File: config.mk
export PLATFORM = asap7
export DESIGN_NAME = battleship_board_ctrl
export DESIGN_NICKNAME = d
export VERILOG_FILES = /design/src/rtl/battleship_pkg.sv /design/src/rtl/battleship_board_ctrl_cursor.sv /design/src/rtl/battleship_board_ctrl.sv
export SDC_FILE = /design/constraint.sdc
export NUM_CORES = 1
export LEC_CHECK = 0
export BUFFER_PORTS_ARGS = -buffer_cell BUFx2_ASAP7_75t_R
export CAP_MARGIN = 20
export CORE_UTILIZATION = 45
export CORNER = WC
export DETAILED_ROUTE_END_ITERATION = 7
export GPL_ROUTABILITY_DRIVEN = 0
export PLACE_DENSITY = 0.72
export SLEW_MARGIN = 10
export SYNTH_ARGS = -nofsm -noshare
export SYNTH_HDL_FRONTEND = slang
export SYNTH_SLANG_ARGS = --single-unit
export TNS_END_PERCENT = 20
File: constraint.sdc
# times in ps, capacitances in fF
create_clock -name clk -period 2340 [get_ports clk]
set_input_delay 468 -clock clk [delete_from_list [all_inputs] [get_ports clk]]
set_output_delay 468 -clock clk [all_outputs]
set_load 2 [all_outputs]
File: src/rtl/battleship_pkg.sv
// Shared cell and game-state encodings for the battleship board engine.
package battleship_pkg;

    localparam int CELL_CODE_W = 2;

    typedef enum logic [CELL_CODE_W-1:0] {
        EMPTY = 2'd0,
        SHIP  = 2'd1,
        MISS  = 2'd2,
        HIT   = 2'd3
    } cell_t;

    typedef enum logic [1:0] {
        PLACE   = 2'd0,
        PLAY    = 2'd1,
        RESOLVE = 2'd2,
        OVER    = 2'd3
    } state_t;

endpackage

File: src/rtl/battleship_board_ctrl_cursor.sv
// Wrap-around row/column cursor; opposing moves in one axis cancel each other.
module board_cursor #(
    parameter int ROWS = 5,
    parameter int COLS = 5
) (
    input  logic                      clk,
    input  logic                      rst,
    input  logic                      clear,
    input  logic                      en,
    input  logic                      mv_up,
    input  logic                      mv_down,
    input  logic                      mv_left,
    input  logic                      mv_right,
    output logic [$clog2(ROWS)-1:0]   row,
    output logic [$clog2(COLS)-1:0]   col
);

    localparam int ROW_W = $clog2(ROWS);
    localparam int COL_W = $clog2(COLS);
    localparam logic [ROW_W-1:0] ROW_LAST = ROW_W'(ROWS - 1);
    localparam logic [COL_W-1:0] COL_LAST = COL_W'(COLS - 1);

    always_ff @(posedge clk) begin
        if (rst || clear) begin
            row <= '0;
            col <= '0;
        end else if (en) begin
            if (mv_up && !mv_down) begin
                row <= (row == '0) ? ROW_LAST : row - 1'b1;
            end else if (mv_down && !mv_up) begin
                row <= (row == ROW_LAST) ? '0 : row + 1'b1;
            end

            if (mv_left && !mv_right) begin
                col <= (col == '0) ? COL_LAST : col - 1'b1;
            end else if (mv_right && !mv_left) begin
                col <= (col == COL_LAST) ? '0 : col + 1'b1;
            end
        end
    end

endmodule

File: src/rtl/battleship_board_ctrl.sv
// Battleship board-state engine: placement, shot resolution, counters and game-over.
module battleship_board_ctrl #(
    parameter int ROWS      = 5,
    parameter int COLS      = 5,
    parameter int CELL_W    = 4,
    parameter int MAX_SHIPS = 8
) (
    input  logic                              clk,
    input  logic                              rst,
    input  logic                              mv_up,
    input  logic                              mv_down,
    input  logic                              mv_left,
    input  logic                              mv_right,
    input  logic                              act,
    input  logic                              start,
    input  logic                              restart,
    output logic [ROWS*COLS*CELL_W-1:0]       board,
    output logic [$clog2(ROWS)-1:0]           cur_row,
    output logic [$clog2(COLS)-1:0]           cur_col,
    output logic [1:0]                        game_state,
    output logic                              hit_pulse,
    output logic                              miss_pulse,
    output logic                              repeat_pulse,
    output logic [$clog2(MAX_SHIPS+1)-1:0]    ship_cnt,
    output logic [$clog2(MAX_SHIPS+1)-1:0]    hit_cnt,
    output logic [15:0]                       shot_cnt
);

    import battleship_pkg::*;

    localparam int NCELLS = ROWS * COLS;
    localparam int IDX_W  = $clog2(NCELLS);
    localparam int CNT_W  = $clog2(MAX_SHIPS + 1);
    localparam logic [CNT_W-1:0] CNT_MAX = CNT_W'(MAX_SHIPS);

    state_t             state_q;
    state_t             state_d;
    cell_t              cells [NCELLS];
    logic [IDX_W-1:0]   cur_idx;
    logic [IDX_W-1:0]   target_q;
    cell_t              cur_cell;
    cell_t              tgt_cell;
    logic [CNT_W-1:0]   hit_next;
    logic               place_set;
    logic               place_clr;
    logic               fire;
    logic               resolve;
    logic               clear;
    logic               move_en;

    board_cursor #(
        .ROWS (ROWS),
        .COLS (COLS)
    ) u_cursor (
        .clk      (clk),
        .rst      (rst),
        .clear    (clear),
        .en       (move_en),
        .mv_up    (mv_up),
        .mv_down  (mv_down),
        .mv_left  (mv_left),
        .mv_right (mv_right),
        .row      (cur_row),
        .col      (cur_col)
    );

    assign cur_idx  = IDX_W'(cur_row) * IDX_W'(COLS) + IDX_W'(cur_col);
    assign cur_cell = cells[cur_idx];
    assign tgt_cell = cells[target_q];
    assign hit_next = hit_cnt + CNT_W'(tgt_cell == SHIP);
    assign move_en  = (state_q == PLACE) || (state_q == PLAY);

    always_ff @(posedge clk) begin
        if (rst) begin
            state_q <= PLACE;
        end else begin
            state_q <= state_d;
        end
    end

    always_comb begin
        state_d   = state_q;
        place_set = 1'b0;
        place_clr = 1'b0;
        fire      = 1'b0;
        resolve   = 1'b0;
        clear     = 1'b0;
        case (state_q)
            PLACE: begin
                if (act) begin
                    if (cur_cell == SHIP) begin
                        place_clr = 1'b1;
                    end else if (cur_cell == EMPTY && ship_cnt != CNT_MAX) begin
                        place_set = 1'b1;
                    end
                end
                if (start && ship_cnt != '0) begin
                    state_d = PLAY;
                end
            end
            PLAY: begin
                if (act) begin
                    fire    = 1'b1;
                    state_d = RESOLVE;
                end
            end
            RESOLVE: begin
                resolve = 1'b1;
                state_d = (hit_next == ship_cnt) ? OVER : PLAY;
            end
            OVER: begin
                if (restart) begin
                    clear   = 1'b1;
                    state_d = PLACE;
                end
            end
            default: state_d = PLACE;
        endcase
    end

    // Cell storage, counters and one-cycle shot result pulses.
    always_ff @(posedge clk) begin
        if (rst || clear) begin
            for (int i = 0; i < NCELLS; i++) begin
                cells[i] <= EMPTY;
            end
            target_q     <= '0;
            ship_cnt     <= '0;
            hit_cnt      <= '0;
            shot_cnt     <= '0;
            hit_pulse    <= 1'b0;
            miss_pulse   <= 1'b0;
            repeat_pulse <= 1'b0;
        end else begin
            hit_pulse    <= 1'b0;
            miss_pulse   <= 1'b0;
            repeat_pulse <= 1'b0;

            if (place_set) begin
                cells[cur_idx] <= SHIP;
                ship_cnt       <= ship_cnt + 1'b1;
            end else if (place_clr) begin
                cells[cur_idx] <= EMPTY;
                ship_cnt       <= ship_cnt - 1'b1;
            end

            if (fire) begin
                target_q <= cur_idx;
            end

            if (resolve) begin
                case (tgt_cell)
                    SHIP: begin
                        cells[target_q] <= HIT;
                        hit_cnt         <= hit_next;
                        hit_pulse       <= 1'b1;
                        if (shot_cnt != 16'hFFFF) shot_cnt <= shot_cnt + 16'd1;
                    end
                    EMPTY: begin
                        cells[target_q] <= MISS;
                        miss_pulse      <= 1'b1;
                        if (shot_cnt != 16'hFFFF) shot_cnt <= shot_cnt + 16'd1;
                    end
                    default: repeat_pulse <= 1'b1;
                endcase
            end
        end
    end

    // Upper cell bits are tied low; renderer only decodes the 2-bit code.
    always_comb begin
        board = '0;
        for (int i = 0; i < NCELLS; i++) begin
            board[i*CELL_W +: CELL_CODE_W] = cells[i];
        end
    end

    assign game_state = state_q;

endmodule

==> impl_metrics.py, run 1 <==
metrics = {
    "synthesis": {
        "seq_area_frac_synth": 0.2973,
        "synth_area_per_cell_um2": 0.1148,
        "synth-xor-area-share": 0.03777,
        "synth-async-reset-ratio": 0,
        "syn_area_um2": 106.9,
        "syn_inst": 931,
        "synthFlopType": "DFFHQNx1",
        "yosys.cell_types.count": 39,
        "synth-adder-area-share": 0.005728,
        "synth_seq_cells": 109,
        "yosys.area_share.simple": 0.2211,
        "synth_comb_area_leader": "compound AO/OA/AOI/OAI gates",
        "synth-compound-area-share": 0.2845,
        "synth_warnings": 1,
    },
    "grt": {
        "grt-busiest-layer": "M2",
        "use_m2": 0.2185,
        "grt_overflow_total": 0,
        "grt_max_degree": 50,
        "grt_pass1_vias": 7376,
        "grt_usage": 0.1002,
        "grt_pass1_wl_um": 3854,
        "grtUsagem3": 0.2042,
        "grt_use_m4": 0.03671,
    },
    "clocking": {
        "clk_pin_slew_worst_paths_ps": 55,
        "clockBufferDepth": 2,
        "cts-root-buf": "BUFx4",
        "cts_setup_buffers": 0,
        "cts.sinks": 109,
        "cts_buffers": 9,
        "cts_tree": "done",
        "cts.repair.resized": 0,
        "ctsHoldBuffers": 0,
        "insertion_delay_ps": 105,
        "cts_max_level": 3,
    },
    "sta": {
        "worstMarginPinSlew_ps": 264.1,
        "setup_violations": 0,
        "clock_skew_ps": 9.848,
        "finalCriticalPeriod_ps": 1098,
        "setup_tns_ps": 0,
        "slew_headroom": 0.1746,
        "hold_viol": 0,
        "max_freq_mhz": 911.1,
        "finalCritPeriodShare": 0.4690,
        "rsz0062_at_grt": "false",
        "drv_slew": 0,
    },
    "placed_design": {
        "numPortBuffers": 93,
        "dp.final_hpwl_um": 1911,
    },
    "routing": {
        "routed_wl_um": 2619,
        "firstDrtPassIters": 6,
        "drtIter0Drc": 289,
        "num_vias": 8438,
        "wire_per_inst_um": 2.455,
        "drc_errors": 0,
        "viasPerCell": 7.908,
        "antenna_left": 0,
    },
    "die": {
        "die_y_um": 17.41,
        "dieArea_um2": 303.2,
        "pin_count": 144,
        "start_util": 0.4611,
        "row_count": 56,
        "die_x_um": 17.41,
        "core-area_um2": 231.9,
    },
    "finish": {
        "diodes": 0,
        "nets": 962,
        "final_cell_mix": "INVx1, DFFHQNx1, BUFx2",
        "multiInputGateArea_um2": 58.70,
        "fillerInstances": 1259,
        "final_common_cell": "INVx1",
        "regArea_um2": 31.81,
        "syn_to_final_growth_pct": 3.900,
        "drive_above_1_share": 0.3246,
    },
    "critical_path": {
        "path_class": "flop to flop",
        "worstPathRequired_ps": 2424,
        "crit_fanout": 23,
        "ff2ff_path_depth": 17,
        "slowest_delay_ps": 143,
        "cp_common_cell": "OR3x1",
        "startpoint_type": "flop",
        "worstPathCellList": "OR2x2 > FAx1 > BUFx2 > INVx1 > OA211x2 > OR3x1 > AO33x2 > OR4x2 > OR3x1 > AOI21x1 > FAx1 > INVx1 > AO21x1 > OR3x1 > AO21x1 > XNOR2x2 > AND2x2",
        "regToRegEndpoint": "ship_cnt[2]$_SDFFE_PP0P_",
        "cp_slowest_cell": "DFFHQNx1",
        "cp.arrival_ps": 1182,
        "timing.rr.start": "u_cursor.row[0]$_SDFFE_PP0P_",
        "end_kind": "flop",
        "regToRegSetupSlack_ps": 1242,
    },
    "worst_hold_path": {
        "hold_depth": 1,
        "hold_end": "shot_cnt[15]$_SDFFE_PP0P_",
        "hp-start": "shot_cnt[15]$_SDFFE_PP0P_",
        "hold_class": "flop to flop",
    },
    "pwr": {
        "max-vdd-ir-drop_uv": 628.7,
        "power_density_nw_per_um2": 1557,
        "power_w": 0.0001729,
        "power_leakage_nw": 1463,
    },
    "run": {
        "drv_cap": 0,
    },
    "outcome": {
        "outcome": "finished, final reports clean",
    },
}
## critical path, delay by kind of cell (launching register included)
kind | cells | cell delay, ps
compound gates | 5 | 248
xor+xnor | 1 | 34
fa+ha+maj | 2 | 101
buf+inv | 3 | 232
flops | 1 | 143
simple gates | 6 | 311
## sequential cells by signal, indices dropped and copies added (netlist names), named ones only
| register | count |
|---|---|
| cells | 64 |
| game_state | 2 |
| hit_cnt | 4 |
| hit_pulse | 1 |
| miss_pulse | 1 |
| repeat_pulse | 1 |
| ship_cnt | 4 |
| shot_cnt | 16 |
| target_q | 5 |
| u_cursor.col | 3 |
| u_cursor.row | 3 |
## worst max-delay path by stage
| stage | depth (start not counted) | start | to |
|---|---|---|---|
| 4_1_cts | 17 | u_cursor.row[0]$_SDFFE_PP0P_ | ship_cnt[2]$_SDFFE_PP0P_ |
| 3_3_place_gp | 17 | u_cursor.row[0]$_SDFFE_PP0P_ | ship_cnt[2]$_SDFFE_PP0P_ |
| 3_5_place_dp | 17 | u_cursor.row[0]$_SDFFE_PP0P_ | ship_cnt[2]$_SDFFE_PP0P_ |
| 5_1_grt | 17 | u_cursor.row[0]$_SDFFE_PP0P_ | ship_cnt[2]$_SDFFE_PP0P_ |
| 6_report | 17 | u_cursor.row[0]$_SDFFE_PP0P_ | ship_cnt[2]$_SDFFE_PP0P_ |
| 2_1_floorplan | 18 | u_cursor.row[0]$_SDFFE_PP0P_ | ship_cnt[2]$_SDFFE_PP0P_ |
## where the power goes
part	switching, W	internal [W]	total [W]
clock	0.0000174	0.00000765	0.0000251
combinational	0.0000500	0.0000396	0.0000907
sequential	0.00000648	0.0000504	0.0000571
## per-stage QoR
step                setup slack, ps  hold WS, ps  utilization  cells  instance area (um2)
global route                   1216        92.69       0.4791   1067                111.1
CTS                            1255        90.08       0.4791   1067                111.1
global placement               1283        88.70       0.4673   1051                108.4
floorplan                      1361        83.16            -    980                109.1
finish                         1242        90.39       0.4791   1067                111.1
detailed placement             1264        89.05       0.4673   1051                108.4
## cells in the mapped netlist, types with 5 or more instances
library cell	count	area [um2]
OA211x2	84	9.798
AO21x1	80	6.998
OR4x1	14	1.429
OA21x2	16	1.633
DFFHQNx1	109	31.78
AO22x1	13	1.706
BUFx6f	7	1.021
BUFx2	110	8.019
OR2x2	10	0.8748
AO33x2	5	0.7290
OAI21x1	17	1.983
BUFx3	21	1.837
INVx1	120	5.249
NAND2x1	76	6.648
AO22x2	11	1.604
OR3x1	47	4.112
NOR2x1	30	2.624
AND3x1	32	2.799
AO21x2	9	0.9185
OR5x1	9	1.050
AND2x2	30	2.624
XNOR2x2	20	3.208
AND4x1	6	0.6124
AO32x1	25	2.916
## routing by layer
layer / wire (um) / share of wire / vias up
M1: - / - / 3130
M2: 898 / 0.34 / 4429
M3: 1270 / 0.48 / 743
M4: 340 / 0.13 / 136
M5: 110 / 0.042 / 0
M6: 0 / 0 / 0
M7: 0 / 0 / -
## final cells by class
cell class | instances | share of cell area
clock buffers | 9 | 0.008269
clock inverters | 7 | 0.01628
well taps | 112 | 0.02940
multi-input cells | 562 | 0.5284
tie cells | 50 | 0.01969
repair buffers | 98 | 0.06431
flip-flops and latches | 109 | 0.2864
inverters | 120 | 0.04725
## kinds of logic (layout without fill, tap and decap cells)
logic type	count (synthesis)	count (layout)
AOI/OAI and AO/OA	274	274
xor gates and xnor gates	25	25
adders and majority gates	3	3
buffers and inverters	259	234
DFF	109	109
other	1	50
and+or+nand+nor	260	260
(Power assumes the default switching activity.)
==> inputs of run 2 (changes only) <==
--- a/config.mk
+++ b/config.mk
@@ -11,7 +11,7 @@
 export CORNER = WC
 export DETAILED_ROUTE_END_ITERATION = 7
 export GPL_ROUTABILITY_DRIVEN = 0
-export PLACE_DENSITY = 0.72
+export PLACE_DENSITY = 0.74
 export SLEW_MARGIN = 10
 export SYNTH_ARGS = -nofsm -noshare
 export SYNTH_HDL_FRONTEND = slang
==> constraint.sdc (replaced) <==
# times in ps, capacitances in fF
create_clock -name clk -period 920 [get_ports clk]
set_input_delay 184 -clock clk [delete_from_list [all_inputs] [get_ports clk]]
set_output_delay 184 -clock clk [all_outputs]
set_load 2 [all_outputs]
==> impl_metrics.py, run 2 (synthesis gave the netlist of run 1 again) <==
metrics = {
    "critical_path": {
        "crit_fanout": 7,
        "startpoint_type": "flop",
        "end_kind": "flop",
        "path_class": "flop to flop",
        "cp.arrival_ps": 982,
        "worstPathRequired_ps": 1009,
    },
    "finish": {
        "drive_above_1_share": 0.3405,
        "nets": 985,
        "largest_reg_flops": 64,
        "top_regs": "cells x64, shot_cnt x16, target_q x5",
        "top_register": "cells",
        "final_common_cell": "INVx1",
        "fillerInstances": 1276,
        "syn_to_final_growth_pct": 5.796,
        "utilization": 0.4878,
        "diodes": 0,
        "final_cell_mix": "INVx1, BUFx2, DFFHQNx1",
    },
    "sta": {
        "timing.hold.ws_ps": 86.38,
        "setup_violations": 0,
        "hold_viol": 0,
        "drv_slew": 0,
        "finalCritPeriodShare": 0.9706,
        "slew_headroom": 0.3319,
        "finalCriticalPeriod_ps": 892.9,
        "max_freq_mhz": 1120,
        "finalWorstSetupSlack_ps": 27.09,
        "clock_skew_ps": 9.869,
        "worstMarginPinSlew_ps": 213.8,
    },
    "outcome": {
        "outcome": "finished, final reports clean",
    },
    "routing": {
        "drc_errors": 0,
        "drtIter0Drc": 223,
        "wl_m3_um": 1267,
        "num_vias": 8661,
        "firstDrtPassIters": 5,
        "routed.top_layer": "M6",
        "antenna_left": 0,
        "viasPerCell": 7.946,
        "wire_per_inst_um": 2.446,
        "routed_wl_um": 2666,
        "m2_length_um": 912,
        "m4_length_um": 362,
    },
    "grt": {
        "grt_max_degree": 63,
        "grt_pass1_wl_um": 3950,
        "grt_pass1_vias": 7462,
        "grt_usage": 0.1027,
        "grt_overflow_total": 0,
    },
    "pwr": {
        "clkPwrFrac": 0.157,
        "swShare": 0.4207,
        "power_density_nw_per_um2": 4003,
        "p_int_w": 0.0002608,
        "netSwitchingPower_w": 0.0001905,
        "seqPwrFrac": 0.316,
        "comb_power_share": 0.526,
        "power_leakage_nw": 1509,
        "max-vdd-ir-drop_uv": 1532,
    },
    "die": {
        "start_util": 0.4611,
        "core-area_um2": 231.9,
        "row_count": 56,
        "dieArea_um2": 303.2,
        "die_y_um": 17.41,
        "pin_count": 144,
        "die_x_um": 17.41,
    },
    "placed_design": {
        "dp.final_hpwl_um": 1938,
        "numPortBuffers": 93,
        "place_ws_ps": 21.01,
    },
    "run": {
        "drv_cap": 0,
    },
    "clocking": {
        "cts.sinks": 109,
        "clockBufferDepth": 2,
        "cts.repair.resized": 0,
        "cts_max_level": 3,
        "insertion_delay_ps": 105,
        "cts_setup_buffers": 0,
        "cts_buffers": 9,
        "ctsHoldBuffers": 0,
        "cts_tree": "done",
        "cts-root-buf": "BUFx4",
        "clk_pin_slew_worst_paths_ps": 57,
    },
    "worst_hold_path": {
        "hold_class": "flop to flop",
    },
}
## run 2: changes by cell type in the layout (fill, tap and decap cells not counted), sizes merged
cell     delta
BUF        +24
CKINVDC     -1
## run 2: path summary, 6_finish.rpt
path | from | to | slack [ps] | cells after the start
worst max-delay path | u_cursor.row[0]$_SDFFE_PP0P_ | ship_cnt[2]$_SDFFE_PP0P_ | 27 | 18
worst max register to register | u_cursor.row[0]$_SDFFE_PP0P_ | ship_cnt[2]$_SDFFE_PP0P_ | 27 | 18
worst min register to register | shot_cnt[15]$_SDFFE_PP0P_ | shot_cnt[15]$_SDFFE_PP0P_ | 86 | 1
worst min-delay path | shot_cnt[15]$_SDFFE_PP0P_ | shot_cnt[15]$_SDFFE_PP0P_ | 86 | 1
## run 2: worst max-delay path, stage by stage, from the launching register on
cell	delay, ps
DFFHQNx1	111
OR2x2	49
FAx1	49
INVx1	32
OR2x2	43
FAx1	86
BUFx6f	46
AND2x2	38
AO33x2	65
OR4x2	72
OR3x1	49
AOI21x1	26
FAx1	31
INVx1	34
AO21x1	31
OR3x1	25
AO21x1	29
XNOR2x2	34
AND2x2	28
## run 2: metrics by stage
step	power (W)	std cells	instance area (um2)	TNS, ps
floorplan	0.0003551	980	109.1	-59.21
CTS	0.0004489	1087	112.9	0
global route	0.0004662	1090	113.1	-2.702
detailed placement	0.0003811	1071	110.0	0
finish	0.0004528	1090	113.1	0
global placement	0.0003803	1071	110.0	0
## run 2: cell type report
| class | instances | area (um2) | area share |
|---|---|---|---|
| clock buffers | 10 | 1.356 | 0.01199 |
| clock inverters | 6 | 1.575 | 0.01392 |
| inverters | 120 | 5.249 | 0.04640 |
| multi-input cells | 562 | 58.70 | 0.5189 |
| flip-flops and latches | 109 | 31.81 | 0.2813 |
| well taps | 112 | 3.266 | 0.02887 |
| tie cells | 50 | 2.187 | 0.01933 |
| repair buffers | 121 | 8.967 | 0.07927 |
## run 2: routing by layer
| layer | up-vias | GRT usage |
|---|---|---|
| M1 | 3175 | - |
| M4 | 127 | 0.03593 |
| M5 | 5 | 0.03182 |
| M7 | - | 0 |
| M6 | 0 | 0 |
| M2 | 4602 | 0.2309 |
| M3 | 752 | 0.2029 |
## run 2: power by group through the flow
| stage | clock network (W) | registers (W) | logic [W] |
|---|---|---|---|
| after floorplan | 0 | 0.000142 | 0.000213 |
| after global placement | 0 | 0.000148 | 0.000232 |
| after detailed placement | 0 | 0.000148 | 0.000233 |
| after CTS | 0.0000718 | 0.000143 | 0.000234 |
| after global routing | 0.0000751 | 0.000144 | 0.000247 |
| final | 0.0000712 | 0.000143 | 0.000238 |
==> inputs of run 3 (changes only) <==
--- a/config.mk
+++ b/config.mk
@@ -11,6 +11,7 @@
 export CORNER = WC
 export DETAILED_ROUTE_END_ITERATION = 7
 export GPL_ROUTABILITY_DRIVEN = 0
+export GPL_TIMING_DRIVEN = 0
 export PLACE_DENSITY = 0.74
 export SLEW_MARGIN = 10
 export SYNTH_ARGS = -nofsm -noshare
==> impl_metrics.py, run 3 (synthesis gave the netlist of run 1 again) <==
metrics = {
    "die": {
        "core-area_um2": 231.9,
        "start_util": 0.4611,
        "row_count": 56,
        "die_x_um": 17.41,
        "dieArea_um2": 303.2,
        "pin_count": 144,
        "die_y_um": 17.41,
    },
    "clocking": {
        "cts_tree": "done",
        "cts-root-buf": "BUFx4",
        "cts_max_level": 3,
        "cts.sinks": 109,
        "clk_pin_slew_worst_paths_ps": 57,
        "insertion_delay_ps": 106,
        "clockBufferDepth": 2,
        "ctsHoldBuffers": 0,
        "cts_buffers": 9,
    },
    "grt": {
        "grt_usage": 0.1098,
        "grt_max_degree": 23,
        "grt_overflow_total": 0,
        "grt_pass1_vias": 7938,
        "grt_pass1_wl_um": 4193,
    },
    "pwr": {
        "max-vdd-ir-drop_uv": 1618,
        "power_w": 0.0004795,
        "power_leakage_nw": 1822,
        "power_density_nw_per_um2": 3862,
    },
    "sta": {
        "clock_skew_ps": 10.21,
        "finalCritPeriodShare": 0.9785,
        "finalCriticalPeriod_ps": 900.2,
        "max_freq_mhz": 1111,
        "hold_viol": 0,
        "timing.hold.ws_ps": 88.12,
        "rsz0062_at_grt": "true",
        "setup_violations": 0,
        "drv_slew": 0,
        "finalWorstSetupSlack_ps": 19.79,
        "slew_headroom": 0.5798,
        "worstMarginPinSlew_ps": 134.4,
    },
    "worst_hold_path": {
        "hold_class": "flop to flop",
    },
    "critical_path": {
        "timing.critical_path.buf_inv": 5,
        "crit_fanout": 5,
        "worstPathRequired_ps": 1024,
        "path_class": "flop to flop",
        "worstPathCellList": "BUFx6f > OR2x2 > FAx1 > BUFx3 > BUFx6f > BUFx6f > OA211x2 > OR3x1 > AO33x2 > OR4x2 > OR3x1 > AOI21x1 > FAx1 > INVx1 > AO21x1 > OR3x1 > AO21x1 > XNOR2x2 > AND2x2",
        "critPathTopFamily": "simple AND/OR/NAND/NOR gates",
        "cp.arrival_ps": 1004,
        "cp_slowest_cell": "DFFHQNx1",
        "startpoint_type": "flop",
        "slowest_delay_ps": 96,
        "end_kind": "flop",
    },
    "finish": {
        "regArea_um2": 31.78,
        "nets": 1114,
        "final_cell_mix": "BUFx2, INVx1, DFFHQNx1",
        "top_register": "cells",
        "multiInputGateArea_um2": 58.76,
        "top_regs": "cells x64, shot_cnt x16, target_q x5",
        "final_common_cell": "BUFx2",
        "utilization": 0.5354,
        "largest_reg_flops": 64,
        "diodes": 0,
        "syn_to_final_growth_pct": 16.12,
        "drive_above_1_share": 0.4173,
        "fillerInstances": 1296,
    },
    "run": {
        "drv_cap": 0,
    },
    "routing": {
        "drc_errors": 0,
        "viasPerCell": 7.559,
        "firstDrtPassIters": 4,
        "wire_per_inst_um": 2.339,
        "num_vias": 9215,
        "wl_m3_um": 1384,
        "m2_length_um": 999,
        "routed_wl_um": 2851,
        "drtIter0Drc": 274,
        "antenna_left": 0,
        "m4_length_um": 343,
    },
    "outcome": {
        "outcome": "finished, final reports clean",
    },
    "placed_design": {
        "dp.final_hpwl_um": 2121,
        "place_ws_ps": -168.1,
        "numPortBuffers": 93,
    },
}
## run 3: area by class of cell
class                           instances  area share
Inverter                              120     0.04240
Buffer                                137     0.09125
Sequential cell                       109      0.2560
Tie cell                               50     0.01762
Clock buffer                            9    0.007399
Timing Repair Buffer                  113     0.06835
Tap cell                              112     0.02631
Clock inverter                          7     0.01738
Multi-Input combinational cell        562      0.4733
## run 3: repair_timing
action / CTS / global route
gates cloned: 0 / 2
pin swaps: 2 / 13
hold endpoints to repair: 0 / 0
gates resized for setup: 3 / 13
endpoints found under the setup margin: 68 / 47
setup buffers: 8 / 10
## run 3: metal layers
layer,share of wire,vias up,global-route usage
M7,0,-,0
M6,0,0,0
M5,0.042,2,0.03343
M4,0.12,137,0.03050
M3,0.49,750,0.2261
M2,0.35,4892,0.2439
M1,-,3434,-
## run 3: worst paths after layout
kind | cells past startpoint | startpoint | endpoint | slack [ps]
max | 19 | u_cursor.row[0]$_SDFFE_PP0P_ | ship_cnt[2]$_SDFFE_PP0P_ | 20
max reg2reg | 19 | u_cursor.row[0]$_SDFFE_PP0P_ | ship_cnt[2]$_SDFFE_PP0P_ | 20
min | 1 | shot_cnt[15]$_SDFFE_PP0P_ | shot_cnt[15]$_SDFFE_PP0P_ | 88
min reg2reg | 1 | shot_cnt[15]$_SDFFE_PP0P_ | shot_cnt[15]$_SDFFE_PP0P_ | 88
## run 3: through the flow
step / setup TNS [ps] / cells / cell area (um2)
after floorplan: -59.21 / 980 / 109.1
after global placement: -5861 / 1185 / 119.1
after detailed placement: -6528 / 1185 / 119.1
after CTS: 0 / 1209 / 122.8
after global routing: -3.476 / 1219 / 124.1
final: 0 / 1219 / 124.1
## run 3: power by group
group / switching, W / internal (W) / total (W) / leakage (nW)
combinational: 0.000146 / 0.000127 / 0.000274 / 1510
sequential: 0.0000107 / 0.000128 / 0.000139 / 277
clock: 0.0000459 / 0.0000202 / 0.0000661 / 32.3
total: 0.000202 / 0.000275 / 0.000479 / 1820
